==> src/rtl/instruction_decode_hs.sv <==
// -----------------------------------------------------------------------------
// instruction_decode_hs
// RV32I decode stage between fetch and execute. Valid/ready handshake on both
// sides, single registered ID/EX slot, internal register file with optional
// WB-to-ID bypass, multi-cycle load-use stall and operand refresh while the
// slot is held by downstream back-pressure.
//
// Ports
//   clk_i, rst_i          clock (rising edge), asynchronous active-high reset
//   if_valid_i/if_ready_o fetch handshake; instr_i, pc_i offered instruction
//   flush_i               kill the slot and the offered instruction
//   ex_ready_i            execute consumes the slot this cycle
//   id_valid_o            slot holds a real instruction
//   rs1_data_o/rs2_data_o register operands of the slot instruction
//   imm_o, pc_o           immediate and pc of the slot instruction
//   rd_o, rs1_o, rs2_o    register labels, funct3_o funct3 field
//   ctrl_o                {ld_st_fwd,uncond_br,alu_op[3:0],wb_sel[1:0],
//                          is_load,is_store,is_branch,rs2_imm_sel,rs1_pc_sel,reg_we}
//   ex_is_load_i, ex_rd_i instruction currently in EX (load-use detection)
//   wb_we_i, wb_rd_i, wb_data_i  writeback port into the register file
//
// alu_op: 0 ADD 1 SUB 2 SLL 3 SLT 4 SLTU 5 XOR 6 SRL 7 SRA 8 OR 9 AND 10 PASSB
// wb_sel: 0 ALU result, 1 load data, 2 pc+4
// -----------------------------------------------------------------------------
module instruction_decode_hs #(
    parameter int unsigned       XLEN           = 32,
    parameter int unsigned       REG_COUNT      = 32,
    parameter int unsigned       LOAD_USE_STALL = 1,
    parameter int unsigned       WB_BYPASS      = 1,
    parameter logic [XLEN-1:0]   RESET_PC       = {XLEN{1'b1}} << 2,
    localparam int unsigned      LW             = $clog2(REG_COUNT)
) (
    input  logic            clk_i,
    input  logic            rst_i,
    input  logic            if_valid_i,
    output logic            if_ready_o,
    input  logic [31:0]     instr_i,
    input  logic [XLEN-1:0] pc_i,
    input  logic            flush_i,
    input  logic            ex_ready_i,
    output logic            id_valid_o,
    output logic [XLEN-1:0] rs1_data_o,
    output logic [XLEN-1:0] rs2_data_o,
    output logic [XLEN-1:0] imm_o,
    output logic [XLEN-1:0] pc_o,
    output logic [LW-1:0]   rd_o,
    output logic [LW-1:0]   rs1_o,
    output logic [LW-1:0]   rs2_o,
    output logic [2:0]      funct3_o,
    output logic [13:0]     ctrl_o,
    input  logic            ex_is_load_i,
    input  logic [LW-1:0]   ex_rd_i,
    input  logic            wb_we_i,
    input  logic [LW-1:0]   wb_rd_i,
    input  logic [XLEN-1:0] wb_data_i
);

    localparam int unsigned CW = 3;

    localparam logic [6:0] OP_LUI    = 7'b0110111;
    localparam logic [6:0] OP_AUIPC  = 7'b0010111;
    localparam logic [6:0] OP_JAL    = 7'b1101111;
    localparam logic [6:0] OP_JALR   = 7'b1100111;
    localparam logic [6:0] OP_BRANCH = 7'b1100011;
    localparam logic [6:0] OP_LOAD   = 7'b0000011;
    localparam logic [6:0] OP_STORE  = 7'b0100011;
    localparam logic [6:0] OP_IMM    = 7'b0010011;
    localparam logic [6:0] OP_REG    = 7'b0110011;

    localparam logic [3:0] ALU_ADD   = 4'd0;
    localparam logic [3:0] ALU_SUB   = 4'd1;
    localparam logic [3:0] ALU_SLL   = 4'd2;
    localparam logic [3:0] ALU_SLT   = 4'd3;
    localparam logic [3:0] ALU_SLTU  = 4'd4;
    localparam logic [3:0] ALU_XOR   = 4'd5;
    localparam logic [3:0] ALU_SRL   = 4'd6;
    localparam logic [3:0] ALU_SRA   = 4'd7;
    localparam logic [3:0] ALU_OR    = 4'd8;
    localparam logic [3:0] ALU_AND   = 4'd9;
    localparam logic [3:0] ALU_PASSB = 4'd10;

    localparam logic [1:0] WB_ALU = 2'd0;
    localparam logic [1:0] WB_MEM = 2'd1;
    localparam logic [1:0] WB_PC4 = 2'd2;

    // Stall length is held in a 3-bit counter.
    if (LOAD_USE_STALL == 0 || LOAD_USE_STALL > 7) begin : g_bad_stall
        $error("LOAD_USE_STALL must be in 1..7");
    end

    // ---------------------------------------------------------------- state
    logic [XLEN-1:0] r_rf [REG_COUNT];
    logic            r_valid;
    logic [XLEN-1:0] r_rs1_data, r_rs2_data, r_imm, r_pc;
    logic [LW-1:0]   r_rd, r_rs1, r_rs2;
    logic [2:0]      r_funct3;
    logic [13:0]     r_ctrl;
    logic [CW-1:0]   r_cnt;

    // ---------------------------------------------------------------- wires
    logic [6:0]      w_opcode;
    logic [2:0]      w_funct3;
    logic [LW-1:0]   w_rd, w_rs1, w_rs2;
    logic [XLEN-1:0] w_imm;
    logic [3:0]      w_alu_op;
    logic [1:0]      w_wb_sel;
    logic            w_is_load, w_is_store, w_is_branch, w_uncond_br;
    logic            w_rs2_imm_sel, w_rs1_pc_sel, w_reg_we, w_ld_st_fwd;
    logic [13:0]     w_ctrl;
    logic [XLEN-1:0] w_rs1_data, w_rs2_data;
    logic            w_wb_hit;
    logic            w_adv, w_hazard, w_ex_match1, w_ex_match2;

    logic            w_nxt_valid;
    logic [XLEN-1:0] w_nxt_rs1_data, w_nxt_rs2_data, w_nxt_imm, w_nxt_pc;
    logic [LW-1:0]   w_nxt_rd, w_nxt_rs1, w_nxt_rs2;
    logic [2:0]      w_nxt_funct3;
    logic [13:0]     w_nxt_ctrl;
    logic [CW-1:0]   w_nxt_cnt;

    assign w_opcode = instr_i[6:0];
    assign w_funct3 = instr_i[14:12];
    assign w_rd     = LW'(instr_i[11:7]);
    assign w_rs1    = LW'(instr_i[19:15]);
    assign w_rs2    = LW'(instr_i[24:20]);

    // Control decode
    always_comb begin
        w_alu_op      = ALU_ADD;
        w_wb_sel      = WB_ALU;
        w_is_load     = 1'b0;
        w_is_store    = 1'b0;
        w_is_branch   = 1'b0;
        w_uncond_br   = 1'b0;
        w_rs2_imm_sel = 1'b0;
        w_rs1_pc_sel  = 1'b0;
        w_reg_we      = 1'b0;
        unique case (w_opcode)
            OP_LUI: begin
                w_alu_op      = ALU_PASSB;
                w_rs2_imm_sel = 1'b1;
                w_reg_we      = 1'b1;
            end
            OP_AUIPC: begin
                w_rs1_pc_sel  = 1'b1;
                w_rs2_imm_sel = 1'b1;
                w_reg_we      = 1'b1;
            end
            OP_JAL: begin
                w_uncond_br   = 1'b1;
                w_wb_sel      = WB_PC4;
                w_rs1_pc_sel  = 1'b1;
                w_rs2_imm_sel = 1'b1;
                w_reg_we      = 1'b1;
            end
            OP_JALR: begin
                w_uncond_br   = 1'b1;
                w_wb_sel      = WB_PC4;
                w_rs2_imm_sel = 1'b1;
                w_reg_we      = 1'b1;
            end
            OP_BRANCH: begin
                w_is_branch   = 1'b1;
                w_alu_op      = ALU_SUB;
            end
            OP_LOAD: begin
                w_is_load     = 1'b1;
                w_wb_sel      = WB_MEM;
                w_rs2_imm_sel = 1'b1;
                w_reg_we      = 1'b1;
            end
            OP_STORE: begin
                w_is_store    = 1'b1;
                w_rs2_imm_sel = 1'b1;
            end
            OP_IMM, OP_REG: begin
                w_rs2_imm_sel = (w_opcode == OP_IMM);
                w_reg_we      = 1'b1;
                unique case (w_funct3)
                    3'd0: w_alu_op = (w_opcode == OP_REG && instr_i[30]) ? ALU_SUB : ALU_ADD;
                    3'd1: w_alu_op = ALU_SLL;
                    3'd2: w_alu_op = ALU_SLT;
                    3'd3: w_alu_op = ALU_SLTU;
                    3'd4: w_alu_op = ALU_XOR;
                    3'd5: w_alu_op = instr_i[30] ? ALU_SRA : ALU_SRL;
                    3'd6: w_alu_op = ALU_OR;
                    default: w_alu_op = ALU_AND;
                endcase
            end
            default: ;
        endcase
    end

    // Immediate generation, sign-extended to XLEN
    always_comb begin
        w_imm = '0;
        unique case (w_opcode)
            OP_LUI, OP_AUIPC:
                w_imm = XLEN'($signed({instr_i[31:12], 12'b0}));
            OP_JAL:
                w_imm = XLEN'($signed({instr_i[31], instr_i[19:12], instr_i[20],
                                       instr_i[30:21], 1'b0}));
            OP_BRANCH:
                w_imm = XLEN'($signed({instr_i[31], instr_i[7], instr_i[30:25],
                                       instr_i[11:8], 1'b0}));
            OP_STORE:
                w_imm = XLEN'($signed({instr_i[31:25], instr_i[11:7]}));
            OP_JALR, OP_LOAD, OP_IMM:
                w_imm = XLEN'($signed(instr_i[31:20]));
            default: w_imm = '0;
        endcase
    end

    // Load-use detection; a store that only needs the load result as store data
    // is not stalled but flagged so EX/MEM can forward it.
    assign w_ex_match1 = ex_is_load_i && (ex_rd_i != '0) && (w_rs1 == ex_rd_i);
    assign w_ex_match2 = ex_is_load_i && (ex_rd_i != '0) && (w_rs2 == ex_rd_i);
    assign w_hazard    = if_valid_i && (w_ex_match1 || (w_ex_match2 && !w_is_store));
    assign w_ld_st_fwd = w_is_store && w_ex_match2;

    assign w_ctrl = {w_ld_st_fwd, w_uncond_br, w_alu_op, w_wb_sel, w_is_load,
                     w_is_store, w_is_branch, w_rs2_imm_sel, w_rs1_pc_sel, w_reg_we};

    // Register-file read with optional same-cycle writeback bypass
    assign w_wb_hit = wb_we_i && (wb_rd_i != '0);

    always_comb begin
        w_rs1_data = (w_rs1 == '0) ? '0 : r_rf[w_rs1];
        w_rs2_data = (w_rs2 == '0) ? '0 : r_rf[w_rs2];
        if (WB_BYPASS != 0 && w_wb_hit && wb_rd_i == w_rs1) w_rs1_data = wb_data_i;
        if (WB_BYPASS != 0 && w_wb_hit && wb_rd_i == w_rs2) w_rs2_data = wb_data_i;
    end

    // Handshake
    assign w_adv      = !r_valid || ex_ready_i;
    assign if_ready_o = flush_i || (w_adv && (r_cnt == '0) && !w_hazard);

    // Slot next-state: flush > hold > stall countdown > new hazard > load > bubble
    always_comb begin
        w_nxt_valid    = r_valid;
        w_nxt_rs1_data = r_rs1_data;
        w_nxt_rs2_data = r_rs2_data;
        w_nxt_imm      = r_imm;
        w_nxt_pc       = r_pc;
        w_nxt_rd       = r_rd;
        w_nxt_rs1      = r_rs1;
        w_nxt_rs2      = r_rs2;
        w_nxt_funct3   = r_funct3;
        w_nxt_ctrl     = r_ctrl;
        w_nxt_cnt      = r_cnt;
        if (flush_i) begin
            w_nxt_valid = 1'b0;
            w_nxt_ctrl  = '0;
            w_nxt_pc    = RESET_PC;
            w_nxt_cnt   = '0;
        end else if (!w_adv) begin
            // Held slot tracks writebacks so EX sees current operands on release
            if (w_wb_hit && wb_rd_i == r_rs1) w_nxt_rs1_data = wb_data_i;
            if (w_wb_hit && wb_rd_i == r_rs2) w_nxt_rs2_data = wb_data_i;
        end else if (r_cnt != '0) begin
            w_nxt_valid = 1'b0;
            w_nxt_ctrl  = '0;
            w_nxt_pc    = RESET_PC;
            w_nxt_cnt   = r_cnt - CW'(1);
        end else if (w_hazard) begin
            w_nxt_valid = 1'b0;
            w_nxt_ctrl  = '0;
            w_nxt_pc    = RESET_PC;
            w_nxt_cnt   = CW'(LOAD_USE_STALL - 1);
        end else if (if_valid_i) begin
            w_nxt_valid    = 1'b1;
            w_nxt_rs1_data = w_rs1_data;
            w_nxt_rs2_data = w_rs2_data;
            w_nxt_imm      = w_imm;
            w_nxt_pc       = pc_i;
            w_nxt_rd       = w_rd;
            w_nxt_rs1      = w_rs1;
            w_nxt_rs2      = w_rs2;
            w_nxt_funct3   = w_funct3;
            w_nxt_ctrl     = w_ctrl;
        end else begin
            w_nxt_valid = 1'b0;
            w_nxt_ctrl  = '0;
            w_nxt_pc    = RESET_PC;
        end
    end

    // ID/EX slot and stall counter
    always_ff @(posedge clk_i or posedge rst_i) begin
        if (rst_i) begin
            r_valid    <= 1'b0;
            r_rs1_data <= '0;
            r_rs2_data <= '0;
            r_imm      <= '0;
            r_pc       <= RESET_PC;
            r_rd       <= '0;
            r_rs1      <= '0;
            r_rs2      <= '0;
            r_funct3   <= '0;
            r_ctrl     <= '0;
            r_cnt      <= '0;
        end else begin
            r_valid    <= w_nxt_valid;
            r_rs1_data <= w_nxt_rs1_data;
            r_rs2_data <= w_nxt_rs2_data;
            r_imm      <= w_nxt_imm;
            r_pc       <= w_nxt_pc;
            r_rd       <= w_nxt_rd;
            r_rs1      <= w_nxt_rs1;
            r_rs2      <= w_nxt_rs2;
            r_funct3   <= w_nxt_funct3;
            r_ctrl     <= w_nxt_ctrl;
            r_cnt      <= w_nxt_cnt;
        end
    end

    // Register file; x0 is never written
    always_ff @(posedge clk_i or posedge rst_i) begin
        if (rst_i) begin
            for (int i = 0; i < int'(REG_COUNT); i++) r_rf[i] <= '0;
        end else if (w_wb_hit) begin
            r_rf[wb_rd_i] <= wb_data_i;
        end
    end

    assign id_valid_o = r_valid;
    assign rs1_data_o = r_rs1_data;
    assign rs2_data_o = r_rs2_data;
    assign imm_o      = r_imm;
    assign pc_o       = r_pc;
    assign rd_o       = r_rd;
    assign rs1_o      = r_rs1;
    assign rs2_o      = r_rs2;
    assign funct3_o   = r_funct3;
    assign ctrl_o     = r_ctrl;

endmodule

==> config.mk <==
export PLATFORM = asap7
export DESIGN_NAME = instruction_decode_hs
export DESIGN_NICKNAME = d
export VERILOG_FILES = /design/src/rtl/instruction_decode_hs.sv
export SDC_FILE = /design/constraint.sdc
export NUM_CORES = 2
export LEC_CHECK = 0
export BUFFER_PORTS_ARGS = -buffer_cell BUFx2_ASAP7_75t_R
export CAP_MARGIN = 30
export CORE_MARGIN = 1
export CORE_UTILIZATION = 60
export CORNER = BC
export DETAILED_ROUTE_END_ITERATION = 10
export PLACE_DENSITY = 0.76
export SLEW_MARGIN = 20
export SYNTH_ARGS = -nofsm -noshare
export SYNTH_HDL_FRONTEND = slang
export SYNTH_SLANG_ARGS = --single-unit
==> constraint.sdc <==
# times in ps, capacitances in fF
create_clock -name clk_i -period 3850 [get_ports clk_i]
set_clock_uncertainty 10 [all_clocks]
set_input_delay 385 -clock clk_i [delete_from_list [all_inputs] [get_ports clk_i]]
set_output_delay 385 -clock clk_i [all_outputs]
set_load 2 [all_outputs]
==> flow_summary.json <==
{
  "rows": 150,
  "whs_ps": 29.3,
  "setup_viol": 0,
  "report.final.hold_viol_count": 0,
  "core_area_mm2": 0.00164,
  "nNetsFinal": 7918,
  "drt-pass1-iter-count": 4,
  "rsz0062_at_grt": "no",
  "synthCells": 6929,
  "critPathSlowestCell": "BUFx2",
  "start_util_pct": 60.2,
  "grt_pass1_wl_um": 42500,
  "cp_max_fo": 32,
  "clkLatencyLatePin_ps": 94,
  "first_iter_violations": 2546,
  "n_fill_cell": 8564,
  "die_area_mm2": 0.00181,
  "fin_util_pct": 64.5,
  "ctsHoldBuffers": 0,
  "max_cap_viol_count": 0,
  "crit_type": "input pin to output port",
  "grt.overflow.total": 0,
  "pin_count": 275,
  "fin_setup_tns_ps": 0,
  "cp_num_buf_inv": 2,
  "status": "finished, violations left",
  "ys_types": 40,
  "drtAntennaViolNets": 0,
  "startpoint_type": "input pin",
  "fmax_ghz": 1.03,
  "cts_resized": 0,
  "numCtsBuffers": 60,
  "syn_area_um2": 989,
  "layout-drive-gt1-share_pct": 34.0,
  "synth.most_common_cell": "DFFASRHQNx1",
  "max_slew.worst_pin.slew_ps": 450,
  "avgSynthCellArea_um2": 0.143,
  "cp.arrival_ps": 573,
  "yosys-top-cells-area": "DFFASRHQNx1 (44%), OA21x2 (11%), NAND2x1 (9.8%), OA211x2 (5.3%), AO21x1 (5.2%)",
  "ff2ff_setup_slack_ps": 3408,
  "place_congestion": 0.600,
  "min-delay-start": "imm_o[30]",
  "die_h_um": 42.6,
  "synth_warnings": 1,
  "hold_depth": 1,
  "hpwl_um": 16200,
  "portBuffers": 274,
  "violations": "max-slew violations",
  "reg2regPathDepth": 8,
  "period_minus_slack_ps": 968,
  "via_per_inst": 9.44,
  "synth_area_leader_cell": "DFFASRHQNx1",
  "period_share_pct": 25.1,
  "hold_class": "flop to flop",
  "cp.required_ps": 3455,
  "critPathMaxStageDelay_ps": 52,
  "finalWirelength_um": 30000,
  "die_w_um": 42.6,
  "worstReg2RegEnd": "rs1_data_o[13]",
  "synthArstFlopShare_pct": 100,
  "cp-end-kind": "output port",
  "ir_drop_v": 0.000653,
  "cts_tree": "done",
  "worstReg2RegStart": "id_valid_o",
  "cp_cell_sequence": "BUFx2 -> XNOR2x2 -> AND5x1 -> AND2x2 -> AO21x1 -> AOI21x1 -> AO21x1 -> BUFx2",
  "crit_family": "buffers and inverters",
  "grt_util_all_layers_pct": 19.2,
  "clk_pin_slew_worst_paths_ps": 14,
  "area_growth_pct": 7.15,
  "synth_seq_area_share_pct": 44.2,
  "first_global_vias": 65300,
  "slew_viol_final": 126,
  "grt_max_degree": 130,
  "slew_headroom_pct": -40.5,
  "power.density_mw_per_mm2": 1280,
  "synth_top_cell_area_share_pct": 44.2,
  "ys.flop_type": "DFFASRHQNx1",
  "diodes": 0,
  "vias": 77700,
  "leakage_nw": 554,
  "cts_buffer_depth": 3,
  "cts_setup_buffers": 0,
  "synth.ff_latch_count": 1154,
  "synth_common_cells": "DFFASRHQNx1 (1154), NAND2x1 (1110), OA21x2 (1056)",
  "min_to": "imm_o[30]",
  "cts_root_buf": "BUFx8",
  "drc_errors": 0,
  "h-tree-depth": 2,
  "clock_sinks": 1154,
  "wire_per_inst_um": 3.64
}
## state kept, by name, indices dropped and copies added, names as in the netlist
| name | cells |
|---|---|
| r_rf | 992 |
| imm_o | 32 |
| pc_o | 32 |
| rs1_data_o | 32 |
| rs2_data_o | 32 |
| ctrl_o | 12 |
| rd_o | 5 |
| rs1_o | 5 |
| rs2_o | 5 |
| funct3_o | 3 |
| r_cnt | 3 |
| id_valid_o | 1 |
## metal layers
| metal | wire [um] | GRT usage (%) |
|---|---|---|
| M7 | 0 | 0 |
| M6 | 38 | 0.0408 |
| M5 | 794 | 3.14 |
| M4 | 6120 | 7.16 |
| M3 | 14500 | 39.2 |
| M2 | 8570 | 45.0 |
## worst max path at each step
| stage | endpoint | startpoint | slack, ps | cells after the start |
|---|---|---|---|---|
| floorplan | pc_o[10] | rst_i | 458 | 1 |
| global placement | if_ready_o | instr_i[22] | 2880 | 9 |
| detailed placement | if_ready_o | instr_i[22] | 2879 | 9 |
| CTS | if_ready_o | instr_i[22] | 2879 | 9 |
| global route | if_ready_o | instr_i[15] | 2881 | 8 |
| finish | if_ready_o | instr_i[15] | 2882 | 8 |
## area by class of cell
type | instances | area [um^2] | share of cell area [%]
clock buffers | 92 | 23.9 | 2.25
clock inverters | 20 | 2.00 | 0.189
repair buffers | 383 | 35.1 | 3.31
well taps | 376 | 11.0 | 1.03
inverters | 359 | 15.9 | 1.50
multi-input cells | 4693 | 484 | 45.7
flip-flops and latches | 1154 | 437 | 41.3
tie cells | 1154 | 50.5 | 4.76
## layout by cell type (no fill, tap or decap), types with 9 or more instances in the layout
cell type	count
BUFx6f	26
XNOR2x2	29
OR2x2	181
AOI21x1	117
OAI21x1	18
BUFx3	67
OA21x2	1056
AO22x1	38
DFFASRHQNx1	1154
NAND2x1	1084
OR4x1	12
AND4x1	29
INVx3	15
AO222x2	59
BUFx12	9
INVx1	351
OR3x1	80
BUFx2	280
AO21x1	586
TIEHIx1	1154
AND3x1	36
BUFx16f	71
BUFx8	18
AO32x1	50
OA22x2	59
AOI22x1	40
NAND2x2	27
AND2x2	295
OA211x2	451
AO221x1	343
NOR2x1	66
## report_power, final
group	total, W	switching (W)	internal, W
Combinational	0.000399	0.000176	0.000222
Sequential	0.000611	0.0000790	0.000532
Clock	0.000345	0.000167	0.000179
## worst register-to-register path: cells and delay by family (launching register included)
kind / cells / stage delay (ps)
buffers and inverters: 2 / 145
AOI/OAI and AO/OA: 3 / 101
and+or+nand+nor: 3 / 112
DFF: 1 / 50
## per-stage QoR
| step | setup WS, ps | std cells | total power (W) | area [um^2] |
|---|---|---|---|---|
| floorplan | 458 | 8082 | 0.00101 | 1040 |
| global placement | 2880 | 8101 | 0.00100 | 1030 |
| detailed placement | 2879 | 8103 | 0.00101 | 1030 |
| CTS | 2879 | 8215 | 0.00134 | 1050 |
| global route | 2881 | 8231 | 0.00138 | 1060 |
| finish | 2882 | 8231 | 0.00135 | 1060 |
## cell families after synthesis
group           synth area share [%]
compound gates                  32.0
simple gates                    16.3
flops                           44.2
buf+inv                         7.01
xor+xnor                       0.488
other cells                  0.00442
(Power assumes the default switching activity.)
